--- src/rtl/bcd_pkg.sv ---
// Shared types and constants for the sequential binary-to-BCD converter.
// Holds the FSM state enum, BCD digit type, digit-adjust constants and counter sizing.
package bcd_pkg;

    typedef enum logic [1:0] {
        IDLE  = 2'd0,
        SHIFT = 2'd1,
        DONE  = 2'd2
    } bcd_state_t;

    typedef logic [3:0] bcd_digit_t;

    localparam bcd_digit_t BCD_ADJ_THRESH = 4'd5;
    localparam bcd_digit_t BCD_ADJ_ADD    = 4'd3;

    // Width of a down-counter that must hold W_BIN-1; never narrower than one bit.
    function automatic int cnt_width(input int w_bin);
        return (w_bin <= 2) ? 1 : $clog2(w_bin);
    endfunction

endpackage

--- src/rtl/bin_to_bcd_seq_if.sv ---
// Valid/ready bus between a binary source, the BCD converter and the display driver.
// Optional BCD_BLANK_LEADING_ZERO_EN adds the blank_mask result signal.
interface bin_to_bcd_seq_if #(
    parameter int W_BIN    = 8,
    parameter int N_DIGITS = 3
);
    logic                    in_valid;
    logic                    in_ready;
    logic [W_BIN-1:0]        bin_in;
    logic                    out_valid;
    logic                    out_ready;
    logic [4*N_DIGITS-1:0]   bcd_out;
    logic                    overflow;
`ifdef BCD_BLANK_LEADING_ZERO_EN
    logic [N_DIGITS-1:0]     blank_mask;

    modport master (
        output in_valid, bin_in, out_ready,
        input  in_ready, out_valid, bcd_out, overflow, blank_mask
    );

    modport slave (
        input  in_valid, bin_in, out_ready,
        output in_ready, out_valid, bcd_out, overflow, blank_mask
    );
`else
    modport master (
        output in_valid, bin_in, out_ready,
        input  in_ready, out_valid, bcd_out, overflow
    );

    modport slave (
        input  in_valid, bin_in, out_ready,
        output in_ready, out_valid, bcd_out, overflow
    );
`endif

endinterface

--- src/rtl/bcd_digit_adj.sv ---
// Combinational double-dabble cell: a digit of 5 or more gets +3 before the shift.
module bcd_digit_adj
    import bcd_pkg::*;
(
    input  bcd_digit_t d_in,
    output bcd_digit_t d_out
);

    always_comb begin
        d_out = d_in;
        if (d_in >= BCD_ADJ_THRESH) begin
            d_out = d_in + BCD_ADJ_ADD;
        end
    end

endmodule

--- src/rtl/bin_to_bcd_seq.sv ---
// Sequential binary-to-BCD converter (shift-and-add-3), one input bit per clock.
// Optional macro BCD_BLANK_LEADING_ZERO_EN adds the registered leading-zero blank_mask.
//
// state | meaning
// IDLE  | in_ready=1, waiting for an input handshake
// SHIFT | one adjust+shift per cycle, W_BIN cycles total
// DONE  | out_valid=1, result held until out_ready
module bin_to_bcd_seq
    import bcd_pkg::*;
#(
    parameter int W_BIN    = 8,
    parameter int N_DIGITS = 3
) (
    input  logic              clk,
    input  logic              rst,
    bin_to_bcd_seq_if.slave   bus
);

    localparam int              CW       = cnt_width(W_BIN);
    localparam int              AW       = 4 * N_DIGITS;
    localparam logic [CW-1:0]   CNT_LOAD = CW'(W_BIN - 1);

    bcd_state_t         state_q, state_d;
    logic [AW-1:0]      acc_q, acc_d;
    logic [W_BIN-1:0]   sr_q, sr_d;
    logic [CW-1:0]      cnt_q, cnt_d;
    logic               ovf_acc_q, ovf_acc_d;
    logic [AW-1:0]      bcd_q, bcd_d;
    logic               ovf_q, ovf_d;

    logic [AW-1:0]      acc_adj;
    logic [AW-1:0]      acc_shift;
    logic               carry_out;

    // One adjust column, reused every SHIFT cycle.
    for (genvar g = 0; g < N_DIGITS; g++) begin : g_adj
        bcd_digit_adj u_adj (
            .d_in  (acc_q[4*g +: 4]),
            .d_out (acc_adj[4*g +: 4])
        );
    end

    // The bit leaving the top digit means the value needs more digits than we have.
    assign {carry_out, acc_shift} = {acc_adj, sr_q[W_BIN-1]};

`ifdef BCD_BLANK_LEADING_ZERO_EN
    logic [N_DIGITS-1:0] mask_q, mask_d;
    logic [N_DIGITS-1:0] mask_calc;
    logic                zero_above;

    // Digit 0 is never blanked so a zero value still shows one "0".
    always_comb begin
        mask_calc  = '0;
        zero_above = 1'b1;
        for (int i = N_DIGITS - 1; i >= 1; i--) begin
            zero_above   = zero_above & (acc_shift[4*i +: 4] == 4'd0);
            mask_calc[i] = zero_above;
        end
    end
`endif

    always_comb begin
        state_d   = state_q;
        acc_d     = acc_q;
        sr_d      = sr_q;
        cnt_d     = cnt_q;
        ovf_acc_d = ovf_acc_q;
        bcd_d     = bcd_q;
        ovf_d     = ovf_q;
`ifdef BCD_BLANK_LEADING_ZERO_EN
        mask_d    = mask_q;
`endif
        case (state_q)
            IDLE: begin
                if (bus.in_valid) begin
                    sr_d      = bus.bin_in;
                    acc_d     = '0;
                    ovf_acc_d = 1'b0;
                    cnt_d     = CNT_LOAD;
                    state_d   = SHIFT;
                end
            end
            SHIFT: begin
                acc_d     = acc_shift;
                sr_d      = sr_q << 1;
                ovf_acc_d = ovf_acc_q | carry_out;
                if (cnt_q == '0) begin
                    // Output register only changes here, so the display never sees partial sums.
                    state_d = DONE;
                    bcd_d   = acc_shift;
                    ovf_d   = ovf_acc_q | carry_out;
`ifdef BCD_BLANK_LEADING_ZERO_EN
                    mask_d  = mask_calc;
`endif
                end else begin
                    cnt_d = cnt_q - CW'(1);
                end
            end
            DONE: begin
                if (bus.out_ready) begin
                    state_d = IDLE;
                end
            end
            default: begin
                state_d = IDLE;
            end
        endcase
    end

    always_ff @(posedge clk) begin
        if (rst) begin
            state_q   <= IDLE;
            acc_q     <= '0;
            sr_q      <= '0;
            cnt_q     <= '0;
            ovf_acc_q <= 1'b0;
            bcd_q     <= '0;
            ovf_q     <= 1'b0;
`ifdef BCD_BLANK_LEADING_ZERO_EN
            mask_q    <= '0;
`endif
        end else begin
            state_q   <= state_d;
            acc_q     <= acc_d;
            sr_q      <= sr_d;
            cnt_q     <= cnt_d;
            ovf_acc_q <= ovf_acc_d;
            bcd_q     <= bcd_d;
            ovf_q     <= ovf_d;
`ifdef BCD_BLANK_LEADING_ZERO_EN
            mask_q    <= mask_d;
`endif
        end
    end

    assign bus.in_ready  = (state_q == IDLE);
    assign bus.out_valid = (state_q == DONE);
    assign bus.bcd_out   = bcd_q;
    assign bus.overflow  = ovf_q;
`ifdef BCD_BLANK_LEADING_ZERO_EN
    assign bus.blank_mask = mask_q;
`endif

endmodule

--- src/flat_wrapper.sv ---
// flat-port wrapper written by rule: the top's interface ports become plain ports
module bin_to_bcd_seq_flat import bcd_pkg::*;
#(
    parameter int W_BIN    = 8,
    parameter int N_DIGITS = 3
)
  (clk, rst, bus_in_valid, bus_bin_in, bus_out_ready, bus_in_ready, bus_out_valid, bus_bcd_out, bus_overflow);
  bin_to_bcd_seq_if #(.W_BIN(W_BIN), .N_DIGITS(N_DIGITS)) bus_i ();
  input  logic clk;
  input  logic rst;
  input wire logic [$bits(bus_i.in_valid)-1:0] bus_in_valid;
  input wire logic [$bits(bus_i.bin_in)-1:0] bus_bin_in;
  input wire logic [$bits(bus_i.out_ready)-1:0] bus_out_ready;
  output wire logic [$bits(bus_i.in_ready)-1:0] bus_in_ready;
  output wire logic [$bits(bus_i.out_valid)-1:0] bus_out_valid;
  output wire logic [$bits(bus_i.bcd_out)-1:0] bus_bcd_out;
  output wire logic [$bits(bus_i.overflow)-1:0] bus_overflow;
  assign bus_i.in_valid = bus_in_valid;
  assign bus_i.bin_in = bus_bin_in;
  assign bus_i.out_ready = bus_out_ready;
  assign bus_in_ready = bus_i.in_ready;
  assign bus_out_valid = bus_i.out_valid;
  assign bus_bcd_out = bus_i.bcd_out;
  assign bus_overflow = bus_i.overflow;
  bin_to_bcd_seq #(.W_BIN(W_BIN), .N_DIGITS(N_DIGITS)) u_core (.clk(clk), .rst(rst), .bus(bus_i));
endmodule
--- config.mk ---
export PLATFORM = asap7
export DESIGN_NAME = bin_to_bcd_seq_flat
export DESIGN_NICKNAME = d
export VERILOG_FILES = /design/src/rtl/bcd_pkg.sv /design/src/rtl/bin_to_bcd_seq_if.sv /design/src/rtl/bcd_digit_adj.sv /design/src/rtl/bin_to_bcd_seq.sv /design/src/flat_wrapper.sv
export SDC_FILE = /design/constraint.sdc
export NUM_CORES = 1
export LEC_CHECK = 0
export ABC_CLOCK_PERIOD_IN_PS = 160
export BUFFER_PORTS_ARGS = -buffer_cell BUFx2_ASAP7_75t_R
export CAP_MARGIN = 20
export CORE_ASPECT_RATIO = 0.5
export CORE_MARGIN = 1.2
export CORE_UTILIZATION = 45
export CORNER = BC
export CTS_CLUSTER_SIZE = 12
export DETAILED_ROUTE_END_ITERATION = 7
export PLACE_DENSITY_LB_ADDON = 0.2
export SYNTH_ARGS = -nofsm -noshare
export SYNTH_HDL_FRONTEND = slang
export SYNTH_SLANG_ARGS = --single-unit
--- constraint.sdc ---
# times in ps, capacitances in fF
create_clock -name clk -period 160 [get_ports clk]
set_input_delay 40 -clock clk [delete_from_list [all_inputs] [get_ports clk]]
set_output_delay 40 -clock clk [all_outputs]
set_load 0.5 [all_outputs]
# Word level (Yosys, flattened, before mapping)
# Index checks and enable logic that the tools add are counted.
dict set report word_totals {
  ff_bits 39
  latchBits 0
  mem_bits_rw 0
  mem_bits_ro 0
  in_bits 12
  out_inout_bits 15
  word_cells 44
  mem_count 0
}
dict set report classes {
  addsub 4
  multipliers 0
  div 0
  magnitude_cmp 3
  n_eq_ne 6
  shifts 0
  muxes 16
  bitwise_logic 1
  reduce_logical 7
}
# operator count
set op_table {}
lappend op_table {{12-bit case mux with 2 select lines} 1}
lappend op_table {{8-bit case mux with 2 select lines} 1}
lappend op_table {{4-bit by 2-bit adder with 4-bit output (second input constant)} 3}
lappend op_table {{4-bit by 3-bit greater-or-equal comparator with 1-bit output (second input constant)} 3}
lappend op_table {{12-bit two-way mux} 1}
lappend op_table {{4-bit two-way mux} 3}
lappend op_table {{8-bit two-way mux} 1}
lappend op_table {{2-bit two-way mux} 3}
lappend op_table {{3-bit two-way mux} 2}
lappend op_table {{2-bit != test (second input constant)} 3}
lappend op_table {{2-bit case mux with 3 select lines} 1}
lappend op_table {{3-bit case mux with 2 select lines} 1}
lappend op_table {{3-bit AND reduction} 2}
lappend op_table {{2-bit AND reduction} 2}
lappend op_table {{3-bit logical NOT} 1}
lappend op_table {{3-bit by 1-bit subtractor with 3-bit output (second input constant)} 1}
lappend op_table {{2-bit by 1-bit == test with 1-bit output (second input constant)} 1}
lappend op_table {{2-bit == test (second input constant)} 1}
lappend op_table {{2-bit logical NOT} 1}
lappend op_table {{2-bit by 1-bit != test with 1-bit output (second input constant)} 1}
lappend op_table {{1-bit case mux with 2 select lines} 1}
lappend op_table {{2-bit nonzero test} 1}
lappend op_table {{1-bit two-way mux} 1}
lappend op_table {{1-bit OR} 1}

# Logic depth before layout (Yosys ltp)
# Gate-level depths: netlist (run 1).
dict set report logic_depth {
  ltp_word 4
  ltp_mapped 6
  ltp_nobuf 4
}

# Modules after synthesis
# From an unflattened synthesis (run 1), not the netlist that was laid out.
dict set report hier_totals {
  hier_cells 224
  area_unflattened_um2 28.621
}
# module n_inst cells_each area_each_um2 seq_area_each_um2
set modules_own_cells {}
lappend modules_own_cells {bin_to_bcd_seq 1 185 24.771 11.372}
lappend modules_own_cells {bcd_digit_adj 3 13 1.283 0.000}

# Worst setup path before layout (run 1)
# No wires, ideal clock.
dict set report synth_timing {
  kind {reg2reg}
  startpoint {register u_core.state_q[0]}
  endpoint {register u_core.cnt_q[1]}
  setup_time_ps 15.2
  arrival_ps 146.2
  t_required_ps 144.8
  setup_slack_ps -1.4
  path_stages_with_launch 7
  n_path_buf 2
  period_less_slack_ps 161.4
  cell_sequence {DFFHQNx1 INVx3 BUFx6f NAND2x2 BUFx3 OA211x2 OA211x2}
}
dict set report synth_via {
  elab_chain_len 3
  word_cells_on_any_way 7
  cone_classes {eq/ne (3); mux (1); reduce/logical (3)}
}
# element line
set synth_lines {}
lappend synth_lines {{from (decl)} bin_to_bcd_seq.sv:23} ;# bcd_state_t state_q, state_d;
lappend synth_lines {{from (signal assigned)} bin_to_bcd_seq.sv:123} ;# state_q <= state_d;
lappend synth_lines {{2-bit by 1-bit == test with 1-bit output or 2-bit logical NOT (tied branches)} bin_to_bcd_seq.sv:73} ;# case (state_q)
lappend synth_lines {{2-bit != test (no source line) or 2-bit nonzero test (tied branches)} --}
lappend synth_lines {{3-bit AND reduction (no source line)} --}
lappend synth_lines {{to (signal assigned)} bin_to_bcd_seq.sv:126} ;# cnt_q <= cnt_d;
lappend synth_lines {{to (decl)} bin_to_bcd_seq.sv:26} ;# logic [CW-1:0] cnt_q, cnt_d;
# Several ways; a longest one is shown, not always the timed one.
# A chain may end at the register's enable or synchronous reset.

# Worst setup path in the final report (run 1)
dict set report layout_timing {
  startpoint {register u_core.state_q[1]}
  endpoint {output port bus_in_ready}
}
dict set report layout_via {
  elab_chain_len 1
}
# element line
set layout_lines {}
lappend layout_lines {{2-bit logical NOT} bin_to_bcd_seq.sv:136} ;# assign bus.in_ready = (state_q == IDLE);
lappend layout_lines {{to (decl)} flat_wrapper.sv:14} ;# output wire logic [$bits(bus_i.in_ready)-1:0] bus_in_ready;
# Every way passes these cells.

==> metrics.cfg, run 1 <==
[worst_hold_path]
hold-path-endpoint=u_core.state_q[1]$_SDFFE_PP0P_
whs_path_depth=3
worstHoldStart=bus_out_ready
hold_path.class=input pin to flop

[global_route]
first_global_vias=2007
grtUsageTotal_pct=5.93
gr-total-overflow=0
grt_pass1_wl_um=874
grt_max_degree=20

[critical_path]
crit_top_cell=BUFx6f
arrival_ps=134
end_kind=output port
path_cells=BUFx6f, AND2x4, BUFx6f
critPathLaunchType=flop
cp_max_fo=4
slowest_stage=DFFHQNx2
crit_path_max_incr_delay_ps=51
reg2regPathDepth=6
r2r-end=u_core.sr_q[1]$_SDFFE_PP0P_
timing.critical_path.required_ps=120
critPathKind=flop to output port
r2r_slack_ps=-4
timing.rr.start=u_core.state_q[1]$_SDFFE_PP0P_

[clocking]
cts_sinks=39
cts-root-buf=BUFx4
cts_buffer_depth=2
cts_tree=done
clkSlewWorstSetupHoldPaths_ps=18
htree_num_levels=2
cts_buffers=5
clock_latency_ps=42

[die]
rows=20
die_h_um=8.07
io-pin-count=27
coreArea_um2=60.9
die_area_um2=111
initial_core_util_pct=47.5
die_w_um=13.7

[sta]
hold_violations=0
setup_tns_ps=-51.8
finalSetupViolations=14
tightestPinTransition_ps=41.6
post-route-period-util_pct=109
clock_skew_ps=2.32
finalCriticalPeriod_ps=174
max_freq_mhz=5740
relSlewSlack_pct=87.0
fin_hold_ws_ps=17.3
drv_slew=0
fin_ws_ps=-14.1
rsz0062_at_grt=true

[layout]
area_growth_syn_to_layout_pct=20.2
antenna_cells=0
drive_gt1_share_pct=38.0
fin_nets=287

[synth]
synth_cells=228
ys_seq_elements=39
yosysMostFrequentCell=DFFHQNx1
synth.area.top_cells=DFFHQNx1 (39%), AO21x1 (7.3%), NAND2x1 (7.3%), OA211x2 (7.3%), INVx1 (5.1%)
avgSynthCellArea_um2=0.127
syn-num-nets=240
syn-cell-area_um2=28.9
synth_top_area_share_pct=39.3
synthArstFlopShare_pct=0
yosys.area.top_type=DFFHQNx1
ys_warn_count=1
yosysUniqueCellTypes=27
synthFlopType=DFFHQNx1
ys_seq_area_share_pct=39.3
synth_common_cells=DFFHQNx1 (39), INVx1 (34), AO21x1 (24), NAND2x1 (24), OA211x2 (18)

[drt]
initialDrtViolationCount=48
vias=2018
finalWirelength_um=520
wl_per_cell_um=1.65
drt_first_pass_iters=2
viasPerCell=6.39
drtAntennaViolNets=0
drcViolationCount=0

[placed_design]
gp_congestion=0.531
io_buffers=26
hpwl_um=375

[pwr]
p_comb_share_pct=24.6
total_leakage_power_nw=22.9
swShare_pct=27.7
pwr-share-clk_pct=26.8
power.density_nw_per_um2=25500
power_mw=0.886
peakVddDrop_uv=10200
p_int_mw=0.641
seq_power_share_pct=48.6
netSwitchingPower_mw=0.245

[job]
drv_cap=0

[run_status]
violations=setup timing
status=finished, violations left

## per-layer routing
metal	vias up	track usage, %	wire, um
M4	21	2.15	27
M2	1070	13.3	234
M3	64	11.4	236
M1	863	-	-
M6	0	0	0
M7	-	0	0
M5	0	2.14	20
## critical path: cells and delay by family, from the launching register on
| family | cells | cell delay, ps |
|---|---|---|
| buf+inv | 2 | 28 |
| flops | 1 | 51 |
| simple gates | 1 | 13 |
## power by group through the flow
stage / registers, mW / logic [mW] / clock network [mW]
global placement: 0.445 / 0.199 / 0
floorplan: 0.443 / 0.148 / 0
finish: 0.431 / 0.218 / 0.237
CTS: 0.431 / 0.216 / 0.239
detailed placement: 0.445 / 0.201 / 0
global route: 0.432 / 0.230 / 0.250
## timing repair
action	CTS	global route
setup buffers	7	1
gates resized for setup	8	2
pin swaps	1	3
setup endpoints to repair	3	32
hold buffers	0	0
## worst max path at each step
| stage | depth (start not counted) | startpoint | end |
|---|---|---|---|
| after floorplan | 6 | u_core.state_q[0]$_SDFFE_PP0P_ | u_core.cnt_q[1]$_SDFFE_PP0P_ |
| after global placement | 5 | u_core.state_q[1]$_SDFFE_PP0P_ | u_core.sr_q[7]$_SDFFE_PP0P_ |
| after detailed placement | 5 | u_core.state_q[1]$_SDFFE_PP0P_ | u_core.sr_q[2]$_SDFFE_PP0P_ |
| after CTS | 3 | u_core.state_q[1]$_SDFFE_PP0P_ | bus_in_ready |
| after global routing | 3 | u_core.state_q[1]$_SDFFE_PP0P_ | bus_in_ready |
| final | 3 | u_core.state_q[1]$_SDFFE_PP0P_ | bus_in_ready |
## cell families (layout without fill, tap and decap cells)
group	count (synthesis)	count (layout)	share of synthesized area (%)
and+or+nand+nor	64	64	20.3
xor gates and xnor gates	3	3	1.66
AOI/OAI and AO/OA	72	72	28.6
buffers and inverters	50	98	10.1
DFF	39	39	39.3
## layout make-up
cell class / instances / area, um2
clock buffers: 8 / 0.816
flip-flops and latches: 39 / 11.4
repair buffers: 54 / 5.06
fillers: 310 / 26.2
multi-input cells: 139 / 14.7
well taps: 40 / 1.17
inverters: 36 / 1.62
## sequential cells by signal, summed over array words and instances, names as in the netlist
signal	count
u_core.ovf_acc_q	1
u_core.sr_q	8
u_core.bus.overflow	1
u_core.cnt_q	3
u_core.bus.bcd_out	12
u_core.acc_q	12
u_core.state_q	2
## per-stage QoR
stage          setup WS (ps)  cells  util, %  instance area, um2
6_report               -14.1    316     57.0                34.8
5_1_grt                -17.9    316     57.0                34.8
4_1_cts                -13.7    316     56.8                34.6
3_5_place_dp          -0.806    302     54.2                33.0
3_3_place_gp            2.64    302     54.2                33.0
2_1_floorplan           2.36    228        -                28.9
## placed cells by master, fill, tap and decap left out, types with 3 or more instances in the layout
master    count
OR3x1         6
NAND2x1      24
NOR2x1        4
AND2x2        9
OA21x2        4
BUFx2        26
BUFx6f       12
AO21x1       24
AND3x1       15
OA211x2      18
AOI211x1      8
BUFx3        17
INVx1        34
XNOR2x2       3
OAI22x1       4
DFFHQNx1     37
BUFx4         5
AOI21x1       7
(Power assumes the default switching activity.)
==> inputs of run 2 (changes only) <==
- MAX_ROUTING_LAYER: unset -> M5
==> run 2 against run 1 <==
The run still ends with setup timing unresolved. Clock skew is 0.38 ps higher. First-iteration DRC count is 35% higher. Combinational power is 6% higher. Critical path type unchanged. Sequential cell count stayed put. Sequential power hardly changed. Wire length is 2.5% higher. Via count is 2.2% higher. Fmax hardly changed.
==> metrics.cfg, run 2 (synthesized netlist as in run 1, its figures left out) <==
[die]
die_h_um=8.07
coreArea_um2=60.9
die_w_um=13.7
rows=20
die_area_um2=111
io-pin-count=27
initial_core_util_pct=47.5

[sta]
finalCriticalPeriod_ps=174
drv_slew=0
post-route-period-util_pct=109
finalSetupViolations=32
max_freq_mhz=5750
relSlewSlack_pct=86.0
fin_hold_ws_ps=18.0
rsz0062_at_grt=true
clock_skew_ps=2.70
fin_ws_ps=-14.0
hold_violations=0
tightestPinTransition_ps=44.7

[pwr]
power_mw=0.924
total_leakage_power_nw=23.8
power.density_nw_per_um2=26000
peakVddDrop_uv=10400

[drt]
wl_per_cell_um=1.67
initialDrtViolationCount=65
drt_first_pass_iters=2
drcViolationCount=0
viasPerCell=6.44
vias=2062
finalWirelength_um=533
drtAntennaViolNets=0

[clocking]
clkSlewWorstSetupHoldPaths_ps=17
cts_buffer_depth=2
clock_latency_ps=42
cts_sinks=39
cts_tree=done
cts_buffers=5
cts-root-buf=BUFx4
ctsHoldBuffers=0
htree_num_levels=2

[placed_design]
pre_cts_slack_ps=-0.982
hpwl_um=378
gp_congestion=0.579
io_buffers=26
dp_cells=302

[layout]
fin_nets=291
mostFrequentLayoutCell=DFFHQNx1
area_growth_syn_to_layout_pct=22.7
antenna_cells=0
post-route-util_pct=58.3
drive_gt1_share_pct=39.6
layout_common_cells=DFFHQNx1 (37), INVx1 (34), BUFx2 (26)
final_cell_count_no_fill=320

[run_status]
violations=setup timing
status=finished, violations left

[critical_path]
cp_max_fo=4
end_kind=output port
arrival_ps=134
critPathKind=flop to output port
r2r_slack_ps=-12
timing.rr.start=u_core.state_q[0]$_SDFFE_PP0P_
timing.critical_path.required_ps=120
critPathLaunchType=flop
r2r-end=u_core.sr_q[1]$_SDFFE_PP0P_
reg2regPathDepth=8

[job]
drv_cap=0

[worst_hold_path]
whs_path_depth=3
hold-path-endpoint=u_core.state_q[1]$_SDFFE_PP0P_
hold_path.class=input pin to flop
worstHoldStart=bus_out_ready

[global_route]
grt_pass1_wl_um=878
grtUsageTotal_pct=7.71
gr-total-overflow=0
grt_max_degree=20
first_global_vias=2026

==> run 2: cell count changes in the layout (fill, tap and decap cells not counted), sizes merged <==
cell  before  now
BUF       62   66
==> run 2: layout make-up <==
cell class / count / area [um2]
Clock buffer: 8 / 0.933
Timing Repair Buffer: 58 / 5.53
Multi-Input combinational cell: 139 / 14.8
Inverter: 36 / 1.63
Tap cell: 40 / 1.17
Sequential cell: 39 / 11.4
Fill cell: 310 / 25.4
==> run 2: worst max-delay path by stage <==
stage	startpoint	to	slack, ps	cells past startpoint
detailed placement	u_core.state_q[1]$_SDFFE_PP0P_	u_core.sr_q[4]$_SDFFE_PP0P_	-1	5
global placement	u_core.state_q[1]$_SDFFE_PP0P_	u_core.sr_q[7]$_SDFFE_PP0P_	3	5
global route	u_core.state_q[1]$_SDFFE_PP0P_	bus_in_ready	-17	3
finish	u_core.state_q[1]$_SDFFE_PP0P_	bus_in_ready	-14	3
floorplan	u_core.state_q[0]$_SDFFE_PP0P_	u_core.cnt_q[1]$_SDFFE_PP0P_	2	6
CTS	u_core.state_q[1]$_SDFFE_PP0P_	bus_in_ready	-14	3
==> run 2: worst max-delay path, cell delays in order (launching register included) <==
cell and delay (ps):
DFFHQNx2 51, BUFx6f 17, AND2x4 13, BUFx6f 11
==> run 2: through the flow <==
step / TNS, ps / area [um2]
after CTS: -43.8 / 34.7
after global placement: 0 / 33.0
after floorplan: 0 / 28.9
after global routing: -384 / 35.5
after detailed placement: -2.85 / 33.0
final: -215 / 35.5
==> run 2: repair_timing <==
item	CTS	global route
pin swaps	1	22
setup endpoints to repair	2	31
resized for setup	7	12
setup buffers	7	4
gates cloned	0	2
==> run 2: metal layers <==
layer  routed length (um)  track usage (%)  vias to the layer above
M1                      -                -                      871
M4                     28             1.80                       17
M2                    244             13.6                     1099
M5                     17             1.92                        0
M3                    242             11.5                       75
M6                      0                -                        0
M7                      0                -                        -
==> run 2: report_power, final <==
part	internal (mW)	switching (mW)	total, mW
registers	0.409	0.0215	0.431
logic	0.127	0.103	0.231
clock network	0.140	0.122	0.262
total	0.676	0.247	0.924
